**src/rtl/rv32i_pkg.sv**
```systemverilog
// Shared definitions for the RV32I front end.
// Contents:
//   XLEN          - datapath width
//   NOP           - canonical bubble instruction (addi x0, x0, 0)
//   fetch_state_e - fetch FSM state encoding
//   pc_plus4      - 32-bit modulo PC increment used by fetch and IF/ID
package rv32i_pkg;

  localparam int XLEN = 32;

  localparam logic [XLEN-1:0] NOP = 32'h0000_0013;

  typedef enum logic [1:0] {
    ISSUE = 2'd0,  // drive a request for PC_f
    WAIT  = 2'd1,  // one request outstanding
    HOLD  = 2'd2,  // response captured while fetch was stalled
    KILL  = 2'd3   // outstanding request belongs to a redirected-away path
  } fetch_state_e;

  // Wraps naturally: 32'hFFFF_FFFC + 4 = 32'h0000_0000.
  function automatic logic [XLEN-1:0] pc_plus4(input logic [XLEN-1:0] pc);
    return pc + 32'd4;
  endfunction

endpackage

```
**src/rtl/fetch_stage_if.sv**
```systemverilog
// Instruction-memory request/response bus between the fetch stage and memory.
// Signals:
//   imem_req    - single-cycle request strobe (fetch -> memory)
//   imem_addr   - request address            (fetch -> memory)
//   imem_rvalid - response strobe            (memory -> fetch)
//   imem_rdata  - response instruction       (memory -> fetch)
// Modports: master = fetch side, slave = memory side.
interface fetch_stage_if;
  import rv32i_pkg::*;

  logic            imem_req;
  logic [XLEN-1:0] imem_addr;
  logic            imem_rvalid;
  logic [XLEN-1:0] imem_rdata;

  modport master (
    output imem_req,
    output imem_addr,
    input  imem_rvalid,
    input  imem_rdata
  );

  modport slave (
    input  imem_req,
    input  imem_addr,
    output imem_rvalid,
    output imem_rdata
  );

endinterface

```
**src/rtl/if_id_reg.sv**
```systemverilog
// IF/ID pipeline register.
// Priority: flush > stall > load; with none of them the register takes a bubble.
// Ports:
//   clk, rst           - clock and synchronous active-high reset
//   stall, flush       - hazard-unit hold / bubble controls
//   load               - a fetch completes this cycle
//   instr, pc          - the completing fetch
//   instr_d, pc_d, pcplus4_d, valid_d - register contents
module if_id_reg
  import rv32i_pkg::*;
(
  input  logic            clk,
  input  logic            rst,
  input  logic            stall,
  input  logic            flush,
  input  logic            load,
  input  logic [XLEN-1:0] instr,
  input  logic [XLEN-1:0] pc,
  output logic [XLEN-1:0] instr_d,
  output logic [XLEN-1:0] pc_d,
  output logic [XLEN-1:0] pcplus4_d,
  output logic            valid_d
);

  always_ff @(posedge clk) begin
    if (rst) begin
      instr_d   <= NOP;
      pc_d      <= '0;
      pcplus4_d <= '0;
      valid_d   <= 1'b0;
    end else if (flush) begin
      // PC fields are left alone: they are meaningless while valid_d is low.
      instr_d <= NOP;
      valid_d <= 1'b0;
    end else if (stall) begin
      instr_d   <= instr_d;
      pc_d      <= pc_d;
      pcplus4_d <= pcplus4_d;
      valid_d   <= valid_d;
    end else if (load) begin
      instr_d   <= instr;
      pc_d      <= pc;
      pcplus4_d <= pc_plus4(pc);
      valid_d   <= 1'b1;
    end else begin
      instr_d <= NOP;
      valid_d <= 1'b0;
    end
  end

endmodule

```
**src/rtl/fetch_stage.sv**
```systemverilog
// Instruction fetch stage with a single-outstanding-request memory port.
// Ports:
//   clk, rst     - clock and synchronous active-high reset
//   Stall_f      - hold the fetch PC (responses are parked in the hold buffer)
//   Stall_d      - hold the IF/ID register
//   Flush_d      - bubble into the IF/ID register
//   PCSrc_e      - redirect from execute, target on PCTarget_e
//   imem         - instruction memory bus (master side)
//   Instr_d, PC_d, PCPlus4_d, Valid_d - IF/ID register contents
// The hazard unit is expected to raise Stall_f whenever it raises Stall_d,
// otherwise a fetch completing under Stall_d alone would be lost.
module fetch_stage
  import rv32i_pkg::*;
#(
  parameter logic [XLEN-1:0] RESET_PC = 32'h0000_0000
) (
  input  logic             clk,
  input  logic             rst,
  input  logic             Stall_f,
  input  logic             Stall_d,
  input  logic             Flush_d,
  input  logic             PCSrc_e,
  input  logic [XLEN-1:0]  PCTarget_e,
  fetch_stage_if.master    imem,
  output logic [XLEN-1:0]  Instr_d,
  output logic [XLEN-1:0]  PC_d,
  output logic [XLEN-1:0]  PCPlus4_d,
  output logic             Valid_d
);

  fetch_state_e    state_reg;
  logic [XLEN-1:0] pc_f_reg;
  logic [XLEN-1:0] hold_reg;

  logic [XLEN-1:0] pc_f_plus4;
  logic            req;
  logic [XLEN-1:0] addr;
  logic            fetch_done;
  logic [XLEN-1:0] fetch_instr;

  assign pc_f_plus4 = pc_plus4(pc_f_reg);

  // Request and completion depend on this cycle's response and redirect so
  // that a 1-cycle memory sustains one instruction per cycle.
  always_comb begin
    req         = 1'b0;
    addr        = pc_f_reg;
    fetch_done  = 1'b0;
    fetch_instr = imem.imem_rdata;
    if (!rst) begin
      case (state_reg)
        ISSUE: begin
          // Any response seen here belongs to an abandoned request.
          req = ~PCSrc_e;
        end
        WAIT: begin
          if (imem.imem_rvalid && !PCSrc_e && !Stall_f) begin
            fetch_done = 1'b1;
            req        = 1'b1;
            addr       = pc_f_plus4;
          end
        end
        HOLD: begin
          if (!PCSrc_e && !Stall_f) begin
            fetch_done  = 1'b1;
            fetch_instr = hold_reg;
          end
        end
        default: begin
        end
      endcase
    end
  end

  assign imem.imem_req  = req;
  assign imem.imem_addr = addr;

  always_ff @(posedge clk) begin
    if (rst) begin
      state_reg <= ISSUE;
      pc_f_reg  <= RESET_PC;
      hold_reg  <= '0;
    end else begin
      case (state_reg)
        ISSUE: begin
          if (PCSrc_e) begin
            pc_f_reg <= PCTarget_e;
          end else begin
            state_reg <= WAIT;
          end
        end
        WAIT: begin
          if (PCSrc_e) begin
            pc_f_reg <= PCTarget_e;
            // Without the response yet, it must be swallowed when it arrives.
            state_reg <= imem.imem_rvalid ? ISSUE : KILL;
          end else if (imem.imem_rvalid) begin
            if (Stall_f) begin
              hold_reg  <= imem.imem_rdata;
              state_reg <= HOLD;
            end else begin
              pc_f_reg <= pc_f_plus4;
            end
          end
        end
        HOLD: begin
          if (PCSrc_e) begin
            pc_f_reg  <= PCTarget_e;
            hold_reg  <= '0;
            state_reg <= ISSUE;
          end else if (!Stall_f) begin
            pc_f_reg  <= pc_f_plus4;
            state_reg <= ISSUE;
          end
        end
        KILL: begin
          if (PCSrc_e) begin
            pc_f_reg <= PCTarget_e;
          end
          if (imem.imem_rvalid) begin
            state_reg <= ISSUE;
          end
        end
        default: begin
          state_reg <= ISSUE;
        end
      endcase
    end
  end

  if_id_reg u_if_id (
    .clk       (clk),
    .rst       (rst),
    .stall     (Stall_d),
    .flush     (Flush_d),
    .load      (fetch_done),
    .instr     (fetch_instr),
    .pc        (pc_f_reg),
    .instr_d   (Instr_d),
    .pc_d      (PC_d),
    .pcplus4_d (PCPlus4_d),
    .valid_d   (Valid_d)
  );

endmodule

```
**src/flat_wrapper.sv**
```systemverilog
// flat-port wrapper written by rule: the top's interface ports become plain ports
module fetch_stage_flat import rv32i_pkg::*;
#(
  parameter logic [XLEN-1:0] RESET_PC = 32'h0000_0000
)
  (clk, rst, Stall_f, Stall_d, Flush_d, PCSrc_e, PCTarget_e, Instr_d, PC_d, PCPlus4_d, Valid_d, imem_imem_req, imem_imem_addr, imem_imem_rvalid, imem_imem_rdata);
  fetch_stage_if imem_i ();
  input  logic clk;
  input  logic rst;
  input  logic Stall_f;
  input  logic Stall_d;
  input  logic Flush_d;
  input  logic PCSrc_e;
  input  logic [XLEN-1:0] PCTarget_e;
  output logic [XLEN-1:0] Instr_d;
  output logic [XLEN-1:0] PC_d;
  output logic [XLEN-1:0] PCPlus4_d;
  output logic Valid_d;
  output wire logic [$bits(imem_i.imem_req)-1:0] imem_imem_req;
  output wire logic [$bits(imem_i.imem_addr)-1:0] imem_imem_addr;
  input wire logic [$bits(imem_i.imem_rvalid)-1:0] imem_imem_rvalid;
  input wire logic [$bits(imem_i.imem_rdata)-1:0] imem_imem_rdata;
  assign imem_imem_req = imem_i.imem_req;
  assign imem_imem_addr = imem_i.imem_addr;
  assign imem_i.imem_rvalid = imem_imem_rvalid;
  assign imem_i.imem_rdata = imem_imem_rdata;
  fetch_stage #(.RESET_PC(RESET_PC)) u_core (.clk(clk), .rst(rst), .Stall_f(Stall_f), .Stall_d(Stall_d), .Flush_d(Flush_d), .PCSrc_e(PCSrc_e), .PCTarget_e(PCTarget_e), .imem(imem_i), .Instr_d(Instr_d), .PC_d(PC_d), .PCPlus4_d(PCPlus4_d), .Valid_d(Valid_d));
endmodule
```
**config.mk**
```make
export PLATFORM = ihp-sg13g2
export DESIGN_NAME = fetch_stage_flat
export DESIGN_NICKNAME = d
export VERILOG_FILES = /design/src/rtl/rv32i_pkg.sv /design/src/rtl/fetch_stage_if.sv /design/src/rtl/if_id_reg.sv /design/src/rtl/fetch_stage.sv /design/src/flat_wrapper.sv
export SDC_FILE = /design/constraint.sdc
export NUM_CORES = 1
export LEC_CHECK = 0
export BUFFER_PORTS_ARGS = -buffer_cell sg13g2_buf_4
export CAP_MARGIN = 20
export CORE_UTILIZATION = 25
export CTS_CLUSTER_DIAMETER = 100
export DETAILED_ROUTE_END_ITERATION = 10
export PLACE_DENSITY = 0.41
export SYNTH_ARGS = -nofsm -noshare
export SYNTH_HDL_FRONTEND = slang
export SYNTH_SLANG_ARGS = --single-unit
```
**constraint.sdc**
```tcl
create_clock -name clk -period 2.5 [get_ports clk]
set_input_delay 0.25 -clock clk [delete_from_list [all_inputs] [get_ports clk]]
set_output_delay 0.25 -clock clk [all_outputs]
set_load 0.03 [all_outputs]
```
==> results by group, run 1 <==
Run status
  – Run status: finished, violations left
  – Failing checks: fanout limit

Global route
  – Overflow after GRT: 0
  – Pin count of the biggest net entering global routing: 17
  – First-pass GRT wire length: 68.13 mm
  – GRT Resource Usage Total: 0.07162
  – Vias in the first global route: 8910
  – Antenna violations before repair: 0

Yosys
  – Sequential area share after synthesis: 0.4736
  – Post-synthesis instance area: 16660 um^2
  – Syn. warnings: 1
  – Synthesized area divided by synthesized cell count: 16.25 um^2
  – Synth top cells by count: dfrbpq_1 (161), nand2_1 (124), nand3_1 (89)
  – Prevailing post-synth register cell: dfrbpq_1
  – Synth area leader: dfrbpq_1
  – Post-synth cell types: 36
  – Count of mapped cells out of synthesis: 1025
  – Flop and latch count out of synthesis: 161
  – Area contributors post-synth: dfrbpq_1 (47%), nand2_1 (5.4%), nand3_1 (4.8%)
  – Most repeated cell in the gate-level netlist after synthesis: dfrbpq_1
  – Synth top area share: 0.4736

Die
  – Tap Cells: 0
  – Initial standard-cell utilization of the core: 0.2551
  – Core outline area: 65280 um^2
  – Floorplan die height: 293.1 um
  – Number of top-level pins: 201
  – Cell Rows: 67
  – Full die area: 85920 um^2
  – Width of the chip: 293.1 um

Clock tree
  – Number of hold buffers added after CTS: 0
  – CTS H-tree depth: 5
  – CTS tree: built
  – Clock latency of the later-clocked register in the worst-skew pair: 0.38 ns
  – Total CTS buffers: 49
  – Clk sinks: 161
  – CTS Buffer Depth: 3
  – Clock transition at the register clock pins on the worst setup and hold paths after CTS: 0.03 ns
  – Clk root buf: buf_8
  – Quantity of gates resized following cts: 0

Cells and area
  – Filler-free cell count of the finished design: 1441
  – Layout net count: 1513
  – Filler cells: 4377
  – Combined area of the multi-input logic cells: 7312 um^2
  – Post-route cell area: 21850 um^2
  – Diodes inserted: 0
  – Final core utilization: 0.3348
  – Register area: 7887 um^2
  – Layout overhead on the synthesized area: 31.20%
  – Share of cells above drive strength 1: 0.1888

Timing
  – Final worst-path cycle share: 0.9098
  – Highest Clock Rate: 0.4397 GHz
  – Setup repair after global routing missed its margin: false
  – Total count of hold-check failures in the final report: 0
  – Layout Skew: 0.007881 ns
  – Min Clock Period, post-route: 2.275 ns
  – Worst hold slack: 0.05253 ns
  – Pins over their slew limit: 0
  – Headroom to the max-slew limit: 0.7706
  – Final Setup Violations: 0
  – Least-Margin Pin Slew: 0.5753 ns
  – Pins over their fanout limit: 1
  – Final total negative setup slack: 0 ns

Drt
  – Drt initial violations: 321
  – Total vias in the final route: 8165
  – Via density: 5.666
  – Routed Antenna Nets: 0
  – Number of iterations in the first detailed-routing pass: 4
  – Routed wire length: 46.67 mm
  – Remaining design rule violation count: 0
  – Routed len/inst: 32.38 um

Place
  – Placed inst area: 20290 um^2
  – DPL Wire Length: 37.52 mm
  – Buffers on Ports: 200
  – Placed cell count: 1387
  – Final estimated routing congestion in global placement: 0.5003

Setup path
  – Kind of end point of the critical path: primary output
  – Crit Path Class: flip-flop to primary output
  – Maximum net fanout on the critical path: 6
  – Critical path arrival: 2.02 ns
  – Crit start category: flip-flop
  – CP Data Required Time: 2.25 ns

Power and ir drop
  – Worst supply voltage drop on vdd: 7.499 mV
  – Total leakage power: 2818 nW
  – Power per Cell Area: 314.5 nW/um^2

Min path
  – Hold crit path type: input port to flip-flop

Job
  – Number of max-cap violations: 0
==> path summary, 6_finish.rpt <==
| path | depth (start not counted) | slack [ns] | from | end |
|---|---|---|---|---|
| worst min register to register | 2 | 0.29 | u_core.u_if_id.pc_d[18]$_SDFFE_PP0P_ | u_core.u_if_id.pc_d[18]$_SDFFE_PP0P_ |
| worst min-delay path | 3 | 0.05 | imem_imem_rdata[16] | u_core.hold_reg[16]$_SDFFE_PP0P_ |
| worst max-delay path | 8 | 0.23 | u_core.pc_f_reg[11]$_SDFFE_PP0P_ | imem_imem_addr[30] |
| worst max register to register | 9 | 0.66 | u_core.state_reg[1]$_SDFFE_PP0P_ | u_core.u_if_id.pcplus4_d[6]$_SDFFE_PP0P_ |
==> what timing repair did <==
item,CTS,global route
setup buffers,0,4
setup endpoints to repair,0,2
hold endpoints to repair,0,0
==> cells by family after synthesis <==
family / share of synthesized area
and+or+nand+nor: 0.2263
other: 0.0004358
buffers and inverters: 0.08705
muxes: 0.04576
AOI/OAI and AO/OA: 0.1190
DFF: 0.4736
xor gates and xnor gates: 0.04794
==> power by group <==
part	internal [W]	switching [W]	total, W
Clock	0.00190	0.000911	0.00281
Sequential	0.00354	0.0000399	0.00358
Combinational	0.000195	0.000284	0.000480
Total	0.00564	0.00123	0.00687
==> cell usage in the layout, fill, tap and decap left out, types with 19 or more instances in the layout <==
cell type,count
xnor2_1,36
buf_4,205
nor2_1,80
nand4_1,19
dfrbpq_1,161
o21ai_1,78
xor2_1,19
a21oi_1,50
nand2_1,124
mux2_1,42
tiehi,161
nand3_1,89
a22oi_1,52
buf_8,33
nor2b_1,24
buf_1,123
==> through the flow <==
| stage | setup slack (ns) | total power [W] |
|---|---|---|
| global route | 0.008100 | 0.007104 |
| detailed placement | 0.5384 | 0.004095 |
| floorplan | 0.9287 | 0.003914 |
| CTS | 0.09459 | 0.006934 |
| global placement | 0.5422 | 0.004097 |
| finish | 0.2255 | 0.006873 |
==> cell type report <==
type	count	share of cell area
tie	161	0.05347
inverter	8	0.001993
sequential	161	0.3609
clock buffer	49	0.06883
clock inverter	1	0.0002491
timing repair buffer	335	0.1799
multi-input combinational	726	0.3346
==> per-layer routing <==
metal / track usage / wire length, um
Metal5: 0 / 0
Metal4: 0.001591 / 844
Metal3: 0.1233 / 22040
Metal2: 0.1652 / 23780
==> worst max-delay path, cell delays in order, from the launching register on <==
cell and delay, ns:
dfrbpq_1 0.23, buf_1 0.17, and3_1 0.22, nand4_1 0.12
buf_1 0.16, nor4_2 0.29, nand3_1 0.19, xnor2_1 0.12
buf_4 0.14
(Power assumes the default switching activity.)
==> inputs of run 2 (changes only) <==
BUFFER_PORTS_ARGS = -buffer_cell sg13g2_buf_2   (was -buffer_cell sg13g2_buf_4)
==> results by group, run 2 (same netlist as run 1, synthesis figures left out) <==
Run status
  – Run status: finished, violations left
  – Failing checks: fanout limit

Power and ir drop
  – Power per Cell Area: 329.9 nW/um^2 (+4.9%)
  – Worst supply voltage drop on vdd: 6.012 mV (-20%)
  – Total leakage power: 2864 nW (+1.7%)

Timing
  – Least-Margin Pin Slew: 0.6578 ns (+0.08246 ns)
  – Total count of hold-check failures in the final report: 0 (unchanged)
  – Pins over their slew limit: 0 (unchanged)
  – Setup repair after global routing missed its margin: false
  – Headroom to the max-slew limit: 0.7377 (-0.03288)
  – Final worst-path cycle share: 0.9307 (+0.02090)
  – Highest Clock Rate: 0.4298 GHz (-2.2%)
  – Min Clock Period, post-route: 2.327 ns (+0.05226 ns)
  – Layout Skew: 0.007843 ns (-0.00003764 ns)
  – Final total negative setup slack: 0 ns (unchanged)
  – Final Setup Violations: 0 (unchanged)
  – Pins over their fanout limit: 1 (unchanged)
  – Worst setup slack after layout: 0.1732 ns (-0.05225 ns)

Setup path
  – Cell with the largest stage delay on the worst path: nand3_1
  – Delay contributed by the slowest stage of the critical path: 0.34 ns (+0.05 ns)
  – Cell family with the largest share of critical-path delay: simple AND/OR/NAND/NOR gates
  – Critical path, cell by cell: buf_1, nand3_1, nor3_2, nand4_1, nor2_1, xor2_1, buf_2
  – Crit Path Class: flip-flop to primary output
  – Buffers & Inverters on Critical Path: 2 (-1)
  – Maximum net fanout on the critical path: 7 (+1)
  – CP Data Required Time: 2.25 ns (about the same)
  – Critical path arrival: 2.08 ns (+0.06 ns)
  – Crit start category: flip-flop
  – Kind of end point of the critical path: primary output

Drt
  – Routed Antenna Nets: 0 (unchanged)
  – Via density: 5.647 (-0.34%)
  – Routed len/inst: 32.33 um (-0.16%)
  – Routed wire length: 46.37 mm (-0.64%)
  – Total vias in the final route: 8098 (-0.82%)
  – Number of iterations in the first detailed-routing pass: 4 (unchanged)
  – Drt initial violations: 380 (+18%)
  – Remaining design rule violation count: 0 (unchanged)

Global route
  – Antenna violations before repair: 0 (unchanged)
  – Pin count of the biggest net entering global routing: 17 (unchanged)
  – First-pass GRT wire length: 67.37 mm (-1.1%)
  – Overflow after GRT: 0 (unchanged)
  – GRT Resource Usage Total: 0.07060 (-0.001019)
  – Vias in the first global route: 8727 (-2.1%)

Die
  – Initial standard-cell utilization of the core: 0.2551 (unchanged)
  – Core outline area: 65280 um^2 (unchanged)
  – Number of top-level pins: 201 (unchanged)
  – Cell Rows: 67 (unchanged)
  – Tap Cells: 0 (unchanged)
  – Floorplan die height: 293.1 um (unchanged)
  – Full die area: 85920 um^2 (unchanged)
  – Width of the chip: 293.1 um (unchanged)

Cells and area
  – Leading cell types in the layout, fill and taps excluded: buf_2 (206), dfrbpq_1 (161), tiehi (161)
  – Share of cells above drive strength 1: 0.1869 (-0.001868)
  – Diodes inserted: 0 (unchanged)
  – Final core utilization: 0.3169 (-0.01782)
  – Layout net count: 1506 (-0.46%)
  – Layout overhead on the synthesized area: 24.22%
  – Filler cells: 4433 (+1.3%)
  – Most frequent standard cell in the layout excluding fill and tap cells: buf_2

Place
  – Pre-CTS setup slack: 0.4272 ns (-0.1112 ns)
  – Final estimated routing congestion in global placement: 0.5022 (+0.38%)
  – Buffers on Ports: 200 (unchanged)
  – DPL Wire Length: 37.15 mm (-0.98%)

Clock tree
  – Post-CTS setup repair buffer count: 0 (unchanged)
  – CTS tree: built
  – CTS Buffer Depth: 3 (unchanged)
  – Quantity of gates resized following cts: 0 (unchanged)
  – Clk sinks: 161 (unchanged)
  – Total CTS buffers: 49 (unchanged)
  – Clock latency of the later-clocked register in the worst-skew pair: 0.38 ns (about the same)
  – Clk root buf: buf_8
  – Number of hold buffers added after CTS: 0 (unchanged)
  – Clock transition at the register clock pins on the worst setup and hold paths after CTS: 0.03 ns (about the same)
  – CTS H-tree depth: 5 (unchanged)

Min path
  – Hold crit path type: input port to flip-flop

Job
  – Number of max-cap violations: 0 (unchanged)
## run 2: cell types whose count changed in the layout (fill, tap and decap cells not counted)
cell   delta
buf_2   +199
buf_1     -3
buf_4   -203
## run 2: final cells by class
class                   count  area [um^2]  area share
tie cells                 161         1168     0.05648
clock buffers              49         1504     0.07270
flip-flops and latches    161         7887      0.3812
inverters                   8        43.55    0.002105
multi-input cells         726         7312      0.3534
repair buffers            328         2769      0.1338
clock inverters             1        5.443   0.0002631
## run 2: through the flow
| stage | power (W) | instance area, um^2 | std cells | hold slack, ns |
|---|---|---|---|---|
| global route | 0.007060 | 20690 | 1434 | 0.01453 |
| finish | 0.006826 | 20690 | 1434 | 0.05706 |
| detailed placement | 0.004048 | 19120 | 1378 | 0.2820 |
| floorplan | 0.003914 | 17820 | 1185 | 0.2704 |
| CTS | 0.006885 | 20630 | 1428 | 0.01544 |
| global placement | 0.004050 | 19120 | 1378 | 0.2803 |
## run 2: where the power goes
group | internal [W] | switching [W]
Sequential | 0.00354 | 0.0000428
Combinational | 0.000153 | 0.000278
Clock | 0.00190 | 0.000908
## run 2: worst paths after layout
kind | startpoint | end | slack (ns) | cells after the start
min | imem_imem_rdata[18] | u_core.hold_reg[18]$_SDFFE_PP0P_ | 0.06 | 3
min reg2reg | u_core.u_if_id.pcplus4_d[9]$_SDFFE_PP0P_ | u_core.u_if_id.pcplus4_d[9]$_SDFFE_PP0P_ | 0.29 | 2
max reg2reg | u_core.state_reg[1]$_SDFFE_PP0P_ | u_core.u_if_id.pcplus4_d[6]$_SDFFE_PP0P_ | 0.47 | 7
max | u_core.pc_f_reg[11]$_SDFFE_PP0P_ | imem_imem_addr[26] | 0.17 | 7
## run 2: worst reg2reg max path, stage by stage (launching register included)
cell	delay, ns
dfrbpq_1	0.26
nand2b_1	0.29
and2_1	0.18
nor4_1	0.52
buf_2	0.28
buf_1	0.21
nor2_1	0.07
nor3_1	0.10
## run 2: layer usage
metal,up-vias,track usage,wire [um]
Metal5,-,0,0
Metal4,0,0,521
Metal3,88,0.1199,21700
Metal2,3695,0.1665,24140
Metal1,4315,-,-
==> inputs of run 3 (changes only) <==
CORE_UTILIZATION = 50   (was 25)
MAX_ROUTING_LAYER = Metal4   (was unset)
PLACE_DENSITY = 0.73   (was 0.41)
==> results by group, run 3 (same netlist as run 1, synthesis figures left out) <==
Run status
  – Run status: finished, violations left
  – Failing checks: fanout limit

Setup path
  – Cell family with the largest share of critical-path delay: simple AND/OR/NAND/NOR gates
  – Buffers & Inverters on Critical Path: 3 (+1)
  – First element of the critical path: u_core.pc_f_reg[2]$_SDFFE_PP0P_
  – CP Data Required Time: 2.25 ns (about the same)
  – Kind of end point of the critical path: primary output
  – Critical path arrival: 2.04 ns (-0.04 ns)
  – Reg2reg path depth: 7 (unchanged)
  – Capture point of the worst path: imem_imem_addr[29]
  – Reg-to-Reg End: u_core.u_if_id.pcplus4_d[28]$_SDFFE_PP0P_
  – Maximum net fanout on the critical path: 7 (unchanged)
  – Delay contributed by the slowest stage of the critical path: 0.28 ns (-0.06 ns)
  – Cell with the largest stage delay on the worst path: nor4_2
  – Crit Path Class: flip-flop to primary output
  – Logic depth of the worst path, buffers included: 8 (+1)
  – Slack of the worst reg-to-reg path: 0.78 ns (+0.31 ns)
  – Crit start category: flip-flop
  – Critical path, cell by cell: buf_1, and4_1, nand4_1, buf_1, nor4_2, nand4_1, xnor2_1, buf_2
  – Reg2Reg Launch Point: u_core.pc_f_reg[2]$_SDFFE_PP0P_

Clock tree
  – Clock transition at the register clock pins on the worst setup and hold paths after CTS: 0.03 ns (about the same)
  – CTS Buffer Depth: 3 (unchanged)
  – Clk root buf: buf_8
  – Clock latency of the later-clocked register in the worst-skew pair: 0.37 ns (about the same)
  – CTS H-tree depth: 5 (unchanged)
  – Clk sinks: 161 (unchanged)
  – Post-CTS setup repair buffer count: 0 (unchanged)
  – CTS tree: built
  – Number of hold buffers added after CTS: 0 (unchanged)
  – Total CTS buffers: 49 (unchanged)
  – Quantity of gates resized following cts: 0 (unchanged)

Die
  – Cell Rows: 47 (-30%)
  – Number of top-level pins: 201 (unchanged)
  – Full die area: 47310 um^2 (-45%)
  – Initial standard-cell utilization of the core: 0.5154 (+0.2602)
  – Width of the chip: 217.5 um (-26%)
  – Core outline area: 32320 um^2 (-50%)
  – Tap Cells: 0 (unchanged)
  – Floorplan die height: 217.5 um (-26%)

Global route
  – GRT Resource Usage Total: 0.1511 (+0.08047)
  – Pin count of the biggest net entering global routing: 17 (unchanged)
  – Vias in the first global route: 8610 (-1.3%)
  – Overflow after GRT: 0 (unchanged)
  – Antenna violations before repair: 0 (unchanged)
  – First-pass GRT wire length: 59.84 mm (-11%)

Drt
  – Drt initial violations: 509 (+34%)
  – Routed Antenna Nets: 0 (unchanged)
  – Remaining design rule violation count: 0 (unchanged)
  – Routed len/inst: 27.40 um (-15%)
  – Total vias in the final route: 8317 (+2.7%)
  – Via density: 5.824 (+3.1%)
  – Routed wire length: 39.12 mm (-16%)
  – Number of iterations in the first detailed-routing pass: 5 (+1)

Timing
  – Least-Margin Pin Slew: 0.4712 ns (-0.1865 ns)
  – Pins over their slew limit: 0 (unchanged)
  – Layout Skew: 0.006587 ns (-0.001256 ns)
  – Total count of hold-check failures in the final report: 0 (unchanged)
  – Highest Clock Rate: 0.4360 GHz (+1.4%)
  – Min Clock Period, post-route: 2.294 ns (-0.03298 ns)
  – Pins over their fanout limit: 1 (unchanged)
  – Final total negative setup slack: 0 ns (unchanged)
  – Final worst-path cycle share: 0.9175 (-0.01319)
  – Setup repair after global routing missed its margin: false
  – Final Setup Violations: 0 (unchanged)
  – Headroom to the max-slew limit: 0.8121 (+0.07439)

Place
  – Buffers on Ports: 200 (unchanged)
  – Final estimated routing congestion in global placement: 0.6669 (+33%)
  – DPL Wire Length: 31.02 mm (-17%)

Power and ir drop
  – Switching component of the power: 0.001176 W (-4.3%)
  – Worst supply voltage drop on vdd: 10.40 mV (+73%)
  – Flop pwr share: 0.529 (+0.004)
  – Post-layout total power: 0.006768 W (-0.84%)
  – Clock network power share: 0.409 (-0.003)
  – Total leakage power: 839.8 nW (-71%)
  – Internal power of the cells: 0.005591 W (about the same)
  – Part of the power in combinational logic: 0.062 (about the same)
  – Sw Share: 0.1738 (-0.006324)
  – Power per Cell Area: 328.0 nW/um^2 (-0.59%)

Cells and area
  – Most frequent standard cell in the layout excluding fill and tap cells: buf_2
  – Leading cell types in the layout, fill and taps excluded: buf_2 (205), dfrbpq_1 (161), tiehi (161)
  – Share of cells above drive strength 1: 0.1863 (-0.0006153)
  – Filler cells: 1701 (-62%)
  – Diodes inserted: 0 (unchanged)
  – Register area: 7887 um^2 (unchanged)
  – Layout net count: 1500 (-0.40%)
  – Combined area of the multi-input logic cells: 7312 um^2 (unchanged)
  – Layout overhead on the synthesized area: 23.90%

Min path
  – Hold crit path type: input port to flip-flop

Job
  – Number of max-cap violations: 0 (unchanged)
run 3: worst register-to-register path, stage by stage (launching register included):
cell and delay (ns):
dfrbpq_1 0.25, buf_1 0.17, and4_1 0.26, nand4_1 0.12, buf_1 0.16, or3_2 0.27
nor4_2 0.22, a221oi_1 0.13
run 3: through the flow:
step	setup slack (ns)	std cells	hold WS (ns)	instance area [um^2]	util
3_5_place_dp	0.5049	1376	0.2815	19110	0.5911
6_report	0.2062	1428	0.05837	20640	0.6385
5_1_grt	0.05249	1428	0.03711	20640	0.6385
2_1_floorplan	0.9287	1185	0.2704	17820	-
4_1_cts	0.07865	1426	0.03867	20620	0.6378
3_3_place_gp	0.5702	1376	0.2767	19110	0.5911
run 3: power groups by stage:
| stage | clock (W) | sequential, W | combinational [W] |
|---|---|---|---|
| finish | 0.00277 | 0.00358 | 0.000420 |
| global route | 0.00291 | 0.00359 | 0.000460 |
| CTS | 0.00279 | 0.00358 | 0.000414 |
| detailed placement | 0 | 0.00361 | 0.000412 |
| global placement | 0 | 0.00361 | 0.000410 |
| floorplan | 0 | 0.00359 | 0.000329 |
run 3: worst min path at each step:
stage	startpoint	end	cells after the start	slack (ns)
floorplan	u_core.pc_f_reg[1]$_SDFFE_PP0P_	u_core.u_if_id.pc_d[1]$_SDFFE_PP0P_	2	0.27
global placement	u_core.u_if_id.pc_d[17]$_SDFFE_PP0P_	u_core.u_if_id.pc_d[17]$_SDFFE_PP0P_	2	0.28
detailed placement	u_core.u_if_id.pc_d[10]$_SDFFE_PP0P_	u_core.u_if_id.pc_d[10]$_SDFFE_PP0P_	2	0.28
CTS	PCTarget_e[0]	u_core.pc_f_reg[0]$_SDFFE_PP0P_	3	0.04
global route	PCTarget_e[0]	u_core.pc_f_reg[0]$_SDFFE_PP0P_	3	0.04
finish	rst	u_core.hold_reg[15]$_SDFFE_PP0P_	2	0.06
run 3: metal layers:
metal / wire length (um) / part of all wire / track usage / vias to the layer above
Metal5: 0 / 0 / - / -
Metal4: 1581 / 0.040 / 0.002791 / 0
Metal3: 17630 / 0.45 / 0.1754 / 241
Metal2: 19920 / 0.51 / 0.2678 / 3783
Metal1: - / - / - / 4293
run 3: layout make-up:
class	instances	area share
flip-flops and latches	161	0.3822
clock buffers	49	0.07289
multi-input cells	726	0.3543
clock inverters	1	0.0002638
inverters	8	0.002110
repair buffers	322	0.1316
tie cells	161	0.05662
